## config.mk

```make
export PLATFORM = ihp-sg13g2
export DESIGN_NAME = servo_pwm_gen
export DESIGN_NICKNAME = d
export VERILOG_FILES = /design/src/rtl/servo_pwm_gen.sv
export SDC_FILE = /design/constraint.sdc
export NUM_CORES = 1
export LEC_CHECK = 0
export BUFFER_PORTS_ARGS = -buffer_cell sg13g2_buf_2
export CAP_MARGIN = 20
export CORE_UTILIZATION = 40
export CTS_CLUSTER_SIZE = 8
export DETAILED_ROUTE_END_ITERATION = 12
export MAX_ROUTING_LAYER = Metal4
export PLACE_DENSITY = 0.71
export SETUP_SLACK_MARGIN = 0.3
export SYNTH_ARGS = -nofsm -noshare
export SYNTH_HDL_FRONTEND = slang
export SYNTH_SLANG_ARGS = --single-unit
export TNS_END_PERCENT = 10
```

## constraint.sdc

```tcl
create_clock -name clk -period 1.4 [get_ports clk]
set_input_delay 0.14 -clock clk [delete_from_list [all_inputs] [get_ports clk]]
set_output_delay 0.14 -clock clk [all_outputs]
set_load 0.01 [all_outputs]
```

## src/rtl/servo_pwm_gen.sv

```systemverilog
// Servo PWM frame generator: tick-driven frame counter, double-buffered pulse width, output enable.
// Optional build macro SERVO_PWM_CLAMP_EN clamps accepted widths to [MIN_TICKS, MAX_TICKS].
module servo_pwm_gen #(
   parameter int unsigned PERIOD_TICKS  = 800,
   parameter int unsigned MIN_TICKS     = 40,
   parameter int unsigned MAX_TICKS     = 80,
   parameter int unsigned DEFAULT_TICKS = 60
) (
   input  logic       clk,
   input  logic       rst,
   input  logic       tick_en,
   input  logic       enable,
   input  logic       cmd_valid,
   input  logic [9:0] cmd_width,
   output logic       cmd_ready,
   output logic       pwm_out,
   output logic       frame_start
);

   typedef enum logic [1:0] {
      IDLE = 2'd0,
      HIGH = 2'd1,
      LOW  = 2'd2
   } state_t;

   localparam logic [9:0] LAST_CNT = 10'(PERIOD_TICKS - 1);
   localparam logic [9:0] MIN_W    = 10'(MIN_TICKS);
   localparam logic [9:0] MAX_W    = 10'(MAX_TICKS);
   localparam logic [9:0] DEF_W    = 10'(DEFAULT_TICKS);

   function automatic logic [9:0] store_width(input logic [9:0] w);
`ifdef SERVO_PWM_CLAMP_EN
      if (w < MIN_W) begin
         return MIN_W;
      end else if (w > MAX_W) begin
         return MAX_W;
      end else begin
         return w;
      end
`else
      return w;
`endif
   endfunction

   state_t     state_r, state_s;
   logic [9:0] cnt_r, cnt_s, cnt_inc_s;
   logic [9:0] active_width_r, active_width_s, load_width_s;
   logic [9:0] pending_r, pending_s;
   logic       pending_valid_r, pending_valid_s;
   logic       pwm_out_r, frame_start_r, frame_start_s, cmd_ready_r;
   logic       boundary_s, accept_s;

   // Next-state, frame counter and pending/active width buffering
   always_comb begin
      state_s         = state_r;
      cnt_s           = cnt_r;
      cnt_inc_s       = cnt_r + 10'd1;
      active_width_s  = active_width_r;
      load_width_s    = active_width_r;
      pending_s       = pending_r;
      pending_valid_s = pending_valid_r;
      frame_start_s   = 1'b0;
      boundary_s      = 1'b0;
      accept_s        = cmd_valid && cmd_ready_r;

      case (state_r)
         IDLE: begin
            cnt_s = 10'd0;
            if (enable && tick_en) begin
               boundary_s = 1'b1;
            end else begin
               state_s = IDLE;
            end
         end
         HIGH, LOW: begin
            if (!enable) begin
               state_s = IDLE;
               cnt_s   = 10'd0;
            end else if (tick_en) begin
               if (cnt_r == LAST_CNT) begin
                  boundary_s = 1'b1;
               end else begin
                  cnt_s   = cnt_inc_s;
                  state_s = (cnt_inc_s < active_width_r) ? HIGH : LOW;
               end
            end else begin
               state_s = state_r;
            end
         end
         default: begin
            state_s = IDLE;
            cnt_s   = 10'd0;
         end
      endcase

      // A frame boundary swaps in the pending width before deciding the first tick's level
      if (boundary_s) begin
         if (pending_valid_r) begin
            load_width_s    = pending_r;
            pending_valid_s = 1'b0;
         end else begin
            load_width_s = active_width_r;
         end
         cnt_s          = 10'd0;
         active_width_s = load_width_s;
         frame_start_s  = 1'b1;
         state_s        = (load_width_s != 10'd0) ? HIGH : LOW;
      end else begin
         frame_start_s = 1'b0;
      end

      // Accept only when pending is empty, so it never collides with a boundary clear
      if (accept_s) begin
         pending_s       = store_width(cmd_width);
         pending_valid_s = 1'b1;
      end else begin
         pending_s = pending_s;
      end
   end

   // State, counter, buffers and registered outputs
   always_ff @(posedge clk) begin
      if (rst) begin
         state_r         <= IDLE;
         cnt_r           <= 10'd0;
         active_width_r  <= DEF_W;
         pending_r       <= 10'd0;
         pending_valid_r <= 1'b0;
         pwm_out_r       <= 1'b0;
         frame_start_r   <= 1'b0;
         cmd_ready_r     <= 1'b1;
      end else begin
         state_r         <= state_s;
         cnt_r           <= cnt_s;
         active_width_r  <= active_width_s;
         pending_r       <= pending_s;
         pending_valid_r <= pending_valid_s;
         pwm_out_r       <= (state_s == HIGH);
         frame_start_r   <= frame_start_s;
         cmd_ready_r     <= !pending_valid_s;
      end
   end

   assign pwm_out     = pwm_out_r;
   assign frame_start = frame_start_r;
   assign cmd_ready   = cmd_ready_r;

endmodule

```

==> run metrics, run 1 <==
first-pass GRT wire length 9890 µm; hold slack roughly 0.08 ns; Final nets around 340; Starting Density 0.423; synth warn 1; H-tree levels 3; register area share after synthesis 0.471; clk sinks 35; Slew Viols, Final 0; post-layout min period ~1.3 ns; die area roughly 17,000 µm²; Placement Cell Area 4090 µm²; Syn Inst Count 230; Port Buffers 17; P&R area growth vs syn 21.2%; Final setup viols 0; GRT Total Usage 0.0719; hold_buf cts 0; max-fanout violation count 0; Detail Route Antenna Nets 0; Die W 130 µm; CP max stage cell dfrbpq_2; DR pass1 iterations 4; RSZ-0062 raised after global routing true; slew margin rel. 0.909; Critical Path AT 1.41 ns; share of cells above drive strength 1 0.150; io pins 18; CP Capture Type flop; fin crit share 0.938; CP Max Fanout 3; fin area between 4000 and 5000 µm²; slew of the pin with the lowest slew margin roughly 0.23 ns; share of the synthesized area in the top cell type 0.471; Fin. Hold Viols 0; Primary FF master, synth dfrbpq_1; Setup CP Type reg2reg; CP delay by family, top simple AND/OR/NAND/NOR gates; Synth Register Bits 35; clock latency on the worst-skew pair 0.23 ns; pin count of the biggest net entering global routing 9; status completed; CTS tree built; via count 1,677; Syn Area/Cell 15.8 µm²; die height 130 µm; crit-path max cell delay approximately 0.20 ns; initial antenna violation count 0; vias in the first global route around 1,800; ANT cells 0; DPL Wire Length 4520 µm; GP Congestion between 0.5 and 0.6; commonest cells in the netlist 35 x dfrbpq_1, 25 x nand2_1, 25 x nor2_1; Max Buffers Root-to-Sink 2; CP Launch Type flop; Clock Tree Root buf_4; top-count cell post-synth dfrbpq_1; Max Fclk around 760 MHz; worst hold path type in2reg; dominant cell type by area after synthesis dfrbpq_1; Fin Setup TNS 0 ns; placed cell count 295; Final Non-Filler Cells between 300 and 400; R2R Setup Slk 0.09 ns; Setup Skew 0.00701 ns; CP Buf/Inv Count 1; num tapcells 0; core area 8620 µm²; cell mode on critical path o21ai_1; Max Cap Violations 0; Inserted Clock Buffers 9; grt ovf 0; DRC errors left 0; Routed WL per cell 18.3 µm; Tot Pwr 2.01 mW; Worst VDD drop 0.00367 V; via/cell ratio 5.14; P per Cell Area between 400 and 500 nW/µm²; post-synthesis cell area 3640 µm²; 1st-iter DRT viols 46; Post-Route WL 5970 µm; FILL cells 509; Worst-path clk slew 0.04 ns; Row Count 24; leakage 278 nW; Distinct cells, synth 31; CP cell instances buf_8, and4_1, nand4_1, xor2_1, and2_1, o21ai_1, nand3_1, o21ai_1; synth top area cells dfrbpq_1 47%, nand2_1 5.0%, nor2_1 5.0%, a21oi_1 4.7%, mux2_1 3.5%; CP required 1.50 ns
==> per-layer routing <==
metal	routed length, µm	track usage
Metal2	3380	0.132
Metal3	2470	0.0794
Metal4	113	0.00137
Metal5	0	-
==> sequential cells by signal (all words and copies together), names as in the netlist <==
name and count:
state_r 1, cmd_ready 1, frame_start 1, active_width_r 10, pending_valid_r 1, cnt_r 10
pwm_out 1, pending_r 10
==> report_power, final <==
group / total, mW / switching, mW / internal, mW
logic: 0.117 / 0.0656 / 0.0512
clock network: 0.506 / 0.244 / 0.262
registers: 1.39 / 0.0159 / 1.37
==> placed cells by master (no fill, tap or decap) <==
cell type,instances
tiehi,35
buf_1,34
dfrbpq_1,30
nor2_1,25
nand2_1,25
buf_2,24
inv_1,18
a21oi_1,18
nor2b_1,14
o21ai_1,10
buf_4,10
nor3_1,9
xor2_1,8
nand3_1,7
mux2_1,7
xnor2_1,6
and2_1,5
a21o_1,5
nor4_1,5
dfrbpq_2,5
nand2b_1,4
a221oi_1,4
a22oi_1,4
and3_2,3
and4_1,2
nand4_1,2
nand2_2,1
nor4_2,1
a21o_2,1
nor3_2,1
mux2_2,1
a21oi_2,1
buf_8,1
==> path summary, 6_finish.rpt <==
path / start / to / cells past startpoint
hold / removal: cmd_width[0] / pending_r[0] / 3
setup / recovery: cnt_r[6] / state_r[1] / 8
hold reg to reg: pending_r[9] / pending_r[9] / 2
setup reg to reg: cnt_r[6] / state_r[1] / 8
==> worst reg2reg max path: stages, from the launching register on <==
cell and delay, ns:
dfrbpq_2 0.20, buf_8 0.07, and4_1 0.18, nand4_1 0.18
xor2_1 0.16, and2_1 0.10, o21ai_1 0.09, nand3_1 0.11
o21ai_1 0.09
==> cell families (layout without fill, tap and decap cells) <==
kind of cell	count (synthesis)	count (layout)	synth area share
buffers and inverters	25	87	0.0623
and+or+nand+nor	104	104	0.248
muxes	8	8	0.0403
DFF	35	35	0.471
xor gates and xnor gates	14	14	0.0558
other	1	35	0.00199
AOI/OAI and AO/OA	43	43	0.121
==> layout make-up <==
type / instances / area (µm²) / share of cell area
inverters: 13 / 70.8 / 0.0160
repair buffers: 58 / 488 / 0.111
tie cells: 35 / 254 / 0.0575
flip-flops and latches: 35 / 1720 / 0.390
multi-input cells: 169 / 1710 / 0.387
clock inverters: 5 / 27.2 / 0.00616
clock buffers: 11 / 145 / 0.0329
==> timing repair <==
item	CTS	global route
resized for setup	10	3
setup buffers	14	1
setup endpoints to repair	22	23
pin swaps	14	0
==> through the flow <==
stage	setup slack (ns)	util
after detailed placement	-0.0138	0.474
after global placement	0.000156	0.474
after global routing	0.0109	0.512
after CTS	0.0887	0.510
final	0.0871	0.512
after floorplan	0.0682	-
Note: power is estimated with default switching activity, not from simulation.
==> run 2: changes to the inputs <==
REMOVE_ABC_BUFFERS = 1   (was unset)
==> run 2 against run 1 <==
- register-to-register slack is essentially flat
- hold slack gained 0.0052 ns
- wire length shrank 1.3%
- first-iteration DRC count grew 61%
- clock-buffer cell count shrank 2
- worst setup slack lost 0.00094 ns
- die area is the same
- clock skew is essentially flat
- critical path depth is the same
- combinational power is essentially flat
- maximum frequency is essentially flat
- largest cell class unchanged
- largest power group unchanged
==> run metrics, run 2 (synthesized netlist as in run 1, its figures left out) <==
status completed; Clock Tree Root buf_4; crit-path max cell delay 0.20 ns (about the same); grt ovf 0 (unchanged); GP Congestion 0.602 (+0.55%); die area 17,000 µm² (unchanged); switching share of total power 0.160 (-0.00220); Critical Path AT 1.42 ns (about the same); Slew Viols, Final 0 (unchanged); CP Buf/Inv Count 1 (unchanged); CP Capture Type flop; fin crit share 0.938 (about the same); commonest non-fill, non-tap cell in the layout tiehi; Final nets 326 (-3.0%); GRT Total Usage 0.0713 (-0.000574); hold_sp cmd_width[7]; Hold Path Depth 3 (unchanged); worst hold path endpoint pending_r[7]; slew of the pin with the lowest slew margin 0.288 ns (+0.0605 ns); vias in the first global route 1,724 (-2.9%); post-layout min period 1.31 ns (+0.000942 ns); clock group share of total power 0.242 (-0.010); Logic pwr share 0.059 (about the same); leakage 284 nW (+2.0%); Final setup viols 0 (unchanged); max-fanout violation count 0 (unchanged); FILL cells 506 (-0.59%); via/cell ratio 5.34 (+3.8%); Routed WL per cell 18.8 µm (+2.5%); worst hold path type in2reg; initial antenna violation count 0 (unchanged); io pins 18 (unchanged); via count 1,677 (unchanged); Max Buffers Root-to-Sink 2 (unchanged); Fin. Hold Viols 0 (unchanged); H-tree levels 3 (unchanged); Setup CP Type reg2reg; clk sinks 35 (unchanged); CP required 1.50 ns (about the same); first-pass GRT wire length 9890 µm (unchanged); Worst-path clk slew 0.04 ns (about the same); Max Cap Violations 0 (unchanged); P per Cell Area 456 nW/µm² (+0.12%); DR pass1 iterations 5 (+1); hold slack 0.0843 ns (+0.00516 ns); Starting Density 0.423 (unchanged); Inserted Clock Buffers 9 (unchanged); DPL Wire Length 4470 µm (-0.94%); CP cell instances buf_8, and4_1, nand4_1, xor2_1, and2_1, o21ai_1, nand3_1, o21ai_1; internal power 1.67 mW (-0.90%); reg2reg path depth 8 (unchanged); Reg2Reg Launch Point cnt_r[5]; DRC errors left 0 (unchanged); pin count of the biggest net entering global routing 9 (unchanged); share of cells above drive strength 1 0.156 (+0.00574); Post-Route WL 5890 µm (-1.3%); CP Max Fanout 4 (+1); Die W 130 µm (unchanged); CTS tree built; switching power 0.317 mW (-2.5%); Seq pwr share 0.699 (+0.009); Detail Route Antenna Nets 0 (unchanged); P&R area growth vs syn 19.7%; Worst VDD drop 0.00604 V (+65%); clock latency on the worst-skew pair 0.23 ns (about the same); ANT cells 0 (unchanged); core area 8620 µm² (unchanged); commonest non-fill, non-tap cells in the layout 35 x tiehi, 30 x dfrbpq_1, 25 x nor2_1, 25 x nand2_1, 23 x buf_2; RSZ-0062 raised after global routing true; worst r2r dst state_r[1]; slew margin rel. 0.885 (-0.0241); hold_buf cts 0 (unchanged); Fin Setup TNS 0 ns (unchanged); Port Buffers 17 (unchanged); Largest regs active_width_r: 10 flops, cnt_r: 10 flops, pending_r: 10 flops; Setup Skew 0.00701 ns (+0.00000238 ns); CP max stage cell dfrbpq_2; R2R Setup Slk 0.09 ns (about the same); 1st-iter DRT viols 74 (+61%); die height 130 µm (unchanged); cell mode on critical path o21ai_1; Row Count 24 (unchanged); CP delay by family, top simple AND/OR/NAND/NOR gates; Max Fclk 761 MHz (about the same); num tapcells 0 (unchanged); CP Launch Type flop
==> run 2: changes by cell type in the layout (fill, tap and decap cells not counted), sizes merged <==
cell / previous run / this run
buf: 69 / 57
==> run 2: metrics by stage <==
step                      worst slack, ns  instances   util  instance area (µm²)  power [mW]
after global placement             0.0163        289  0.469                 4050        1.51
after floorplan                    -0.184        252      -                 3730        1.47
after CTS                           0.111        314  0.504                 4340        2.00
after global routing               0.0245        314  0.506                 4360        2.06
after detailed placement           0.0238        289  0.469                 4050        1.52
final                              0.0861        314  0.506                 4360        1.99
==> run 2: tightest hold or removal path: cells and delay by family <==
family                 cells  cell delay, ns
and+or+nand+nor            1            0.03
AOI/OAI and AO/OA          1            0.05
buffers and inverters      1            0.06
==> run 2: timing repair <==
action | 4_1_cts | 5_1_grt
setup endpoints to repair | 22 | 23
setup buffers | 11 | 0
gates resized for setup | 13 | 3
pin swaps | 16 | 6
==> run 2: area by class of cell <==
cell class	instances	area, µm²	share of cell area
Sequential cell	35	1720	0.395
Multi-Input combinational cell	169	1710	0.392
Timing Repair Buffer	48	446	0.102
Tie cell	35	254	0.0583
Clock buffer	9	131	0.0300
Inverter	13	70.8	0.0162
Clock inverter	5	27.2	0.00624
==> run 2: power by group through the flow <==
| stage | clock network [mW] | logic (mW) | registers [mW] |
|---|---|---|---|
| 2_1_floorplan | 0 | 0.0668 | 1.40 |
| 3_3_place_gp | 0 | 0.111 | 1.40 |
| 3_5_place_dp | 0 | 0.113 | 1.40 |
| 4_1_cts | 0.496 | 0.118 | 1.39 |
| 5_1_grt | 0.538 | 0.135 | 1.39 |
| 6_report | 0.481 | 0.118 | 1.39 |
==> run 2: how the worst max path moves through the flow <==
stage | to | from | slack, ns | cells after the start
after floorplan | active_width_r[0] | cnt_r[0] | -0.18 | 7
after global placement | state_r[1] | cnt_r[0] | 0.02 | 8
after detailed placement | state_r[1] | cnt_r[0] | 0.02 | 8
after CTS | pwm_out | cnt_r[0] | 0.11 | 7
after global routing | active_width_r[2] | cnt_r[1] | 0.02 | 9
final | state_r[1] | cnt_r[5] | 0.09 | 8
==> run 2: layer usage <==
layer / share of wire / routed length, µm / track usage
Metal5: 0 / 0 / -
Metal3: 0.44 / 2570 / 0.0810
Metal4: 0.029 / 170 / 0.00110
Metal2: 0.54 / 3150 / 0.129
==> run 3: changes to the inputs <==
PLACE_DENSITY = 0.69   (was 0.71)
clock period = 1.65 ns   (was 1.4 ns; I/O delays follow)
==> run 3 against run 2 <==
- sequential cell count did not move
- global-route usage decreased by 0.098 points
- wire length grew 0.24%
- first-iteration DRC count is 22% higher
- sequential power decreased by 15%
- via count is 1.6% lower
- register-to-register slack gained 0.19 ns
- critical path depth fell by 1
- clock power fell by 14%
- clock skew down 0.0010 ns
- sequential share of layout area grew 1.0 points
- utilization fell by 1.2 points
- critical endpoint unchanged
- largest cell class unchanged
- largest power group unchanged
==> run metrics, run 3 (synthesized netlist as in run 1, its figures left out) <==
1st-iter DRT viols 90 (+22%); reg2reg path depth 7 (-1); DPL Wire Length 4380 µm (-2.1%); status completed; Slew Viols, Final 0 (unchanged); fin crit share 0.835 (-0.104); leakage 285 nW (+0.43%); slew of the pin with the lowest slew margin 0.260 ns (-0.0288 ns); Setup Skew 0.00598 ns (-0.00103 ns); vias in the first global route 1,687 (-2.1%); Row Count 24 (unchanged); CP required 1.74 ns (+0.24 ns); Max Cap Violations 0 (unchanged); H-tree levels 3 (unchanged); num tapcells 0 (unchanged); GRT Total Usage 0.0703 (-0.000985); RSZ-0062 raised after global routing true; io pins 18 (unchanged); CP Launch Type flop; P per Cell Area 397 nW/µm² (-13%); Metal4 wire length 120 µm (-29%); Setup CP Type reg2reg; placed cell count 279 (-3.5%); CP Max Fanout 5 (+1); Worst-path clk slew 0.04 ns (about the same); die area 17,000 µm² (unchanged); Port Buffers 17 (unchanged); Largest regs active_width_r: 10 flops, cnt_r: 10 flops, pending_r: 10 flops; P&R area growth vs syn 16.9%; CP delay by family, top simple AND/OR/NAND/NOR gates; CTS tree built; post-layout min period 1.38 ns (+0.0637 ns); Final nets 319 (-2.1%); die height 130 µm (unchanged); Fin. Hold Viols 0 (unchanged); core area 8620 µm² (unchanged); WP depth 7 (-1); Reg2Reg Launch Point cnt_r[1]; share of cells above drive strength 1 0.140 (-0.0160); initial antenna violation count 0 (unchanged); clk sinks 35 (unchanged); Critical path origin cnt_r[1]; Starting Density 0.423 (unchanged); Final setup viols 0 (unchanged); clock latency on the worst-skew pair 0.23 ns (about the same); Clock Tree Root buf_4; ANT cells 0 (unchanged); Fin Setup TNS 0 ns (unchanged); worst hold path type in2reg; DR pass1 iterations 4 (-1); via count 1,651 (-1.6%); max-fanout violation count 0 (unchanged); DR WL Metal3 2610 µm (+1.6%); Detail Route Antenna Nets 0 (unchanged); Max Fclk 726 MHz (-4.6%); hold_buf cts 0 (unchanged); CP max stage cell and4_2; DRC errors left 0 (unchanged); cell mode on critical path a221oi_1; Final Non-Filler Cells 307 (-2.2%); Worst VDD drop 0.00210 V (-65%); CP Buf/Inv Count 0 (-1); Metal2 WL 3180 µm (+0.70%); GP Congestion 0.619 (+2.9%); commonest non-fill, non-tap cell in the layout tiehi; FILL cells 528 (+4.3%); CP endpoint state_r[1]; R2R Setup Slk 0.27 ns (+0.19 ns); Max Buffers Root-to-Sink 2 (unchanged); first-pass GRT wire length 9680 µm (-2.2%); Inserted Clock Buffers 9 (unchanged); CP Capture Type flop; via/cell ratio 5.38 (+0.69%); commonest non-fill, non-tap cells in the layout 35 x tiehi, 28 x dfrbpq_1, 25 x nor2_1, 25 x nand2_1, 21 x buf_1; Die W 130 µm (unchanged); Routed WL per cell 19.2 µm (+2.5%); crit-path max cell delay 0.22 ns (+0.02 ns); CP cell instances and4_2, and3_2, xor2_1, a221oi_1, a221oi_1, nor2_1, o21ai_1; Post-Route WL 5910 µm (+0.24%); grt ovf 0 (unchanged); worst r2r dst state_r[1]; pin count of the biggest net entering global routing 9 (unchanged); slew margin rel. 0.896 (+0.0115); Critical Path AT 1.47 ns (+0.05 ns)
-- run 3: changes by cell type in the layout (fill, tap and decap cells not counted) --
| cell | before | now |
|---|---|---|
| and4_2 | 0 | 1 |
| dfrbpq_1 | 30 | 28 |
| buf_4 | 10 | 11 |
| and3_2 | 2 | 1 |
| a21oi_1 | 18 | 19 |
| and4_1 | 2 | 1 |
| a21oi_2 | 1 | 0 |
| dfrbpq_2 | 5 | 7 |
| buf_8 | 3 | 0 |
| and3_1 | 1 | 2 |
| buf_2 | 23 | 18 |
-- run 3: timing repair --
action	in CTS	in global routing
endpoints found under the setup margin	12	18
pin swaps	7	7
gates resized for setup	8	4
hold endpoints to repair	0	0
setup buffers	10	4
cloned	0	0
-- run 3: power breakdown --
group	switching [mW]	internal, mW
Sequential	0.0138	1.16
Combinational	0.0560	0.0439
Clock	0.203	0.209
Total	0.273	1.42
-- run 3: layer usage --
metal / part of all wire / vias up / global-route usage
Metal1: - / 926 / -
Metal2: 0.54 / 703 / 0.129
Metal3: 0.44 / 22 / 0.0794
Metal4: 0.020 / 0 / 0
Metal5: 0 / - / -
-- run 3: worst min-delay path: cells and delay by family --
| kind | cells | cell delay, ns |
|---|---|---|
| and+or+nand+nor | 1 | 0.03 |
| AOI/OAI and AO/OA | 1 | 0.04 |
| buffers and inverters | 1 | 0.06 |
-- run 3: stage by stage --
stage                     hold WS (ns)  instance area [µm²]   util  setup slack [ns]  total power [mW]
after CTS                       0.0918                 4210  0.488             0.297              1.70
final                            0.100                 4260  0.494             0.272              1.69
after global routing            0.0875                 4260  0.494             0.185              1.76
after floorplan                  0.218                 3730      -            0.0658              1.24
after global placement           0.303                 3960  0.460             0.185              1.28
after detailed placement         0.304                 3960  0.460             0.130              1.29
-- run 3: worst min path at each step --
stage / from / end / slack, ns / cells past startpoint
3_5_place_dp: pending_r[8] / pending_r[8] / 0.30 / 2
4_1_cts: cmd_width[9] / pending_r[9] / 0.09 / 3
3_3_place_gp: pending_r[8] / pending_r[8] / 0.30 / 2
2_1_floorplan: rst / pending_r[0] / 0.22 / 1
5_1_grt: cmd_width[9] / pending_r[9] / 0.09 / 3
6_report: cmd_width[7] / pending_r[7] / 0.10 / 3
-- run 3: layout make-up --
class	instances	area, µm²	share of cell area
inverters	13	70.8	0.0166
multi-input cells	169	1700	0.400
clock buffers	9	131	0.0307
tie cells	35	254	0.0597
repair buffers	41	345	0.0810
flip-flops and latches	35	1730	0.406
clock inverters	5	27.2	0.00639
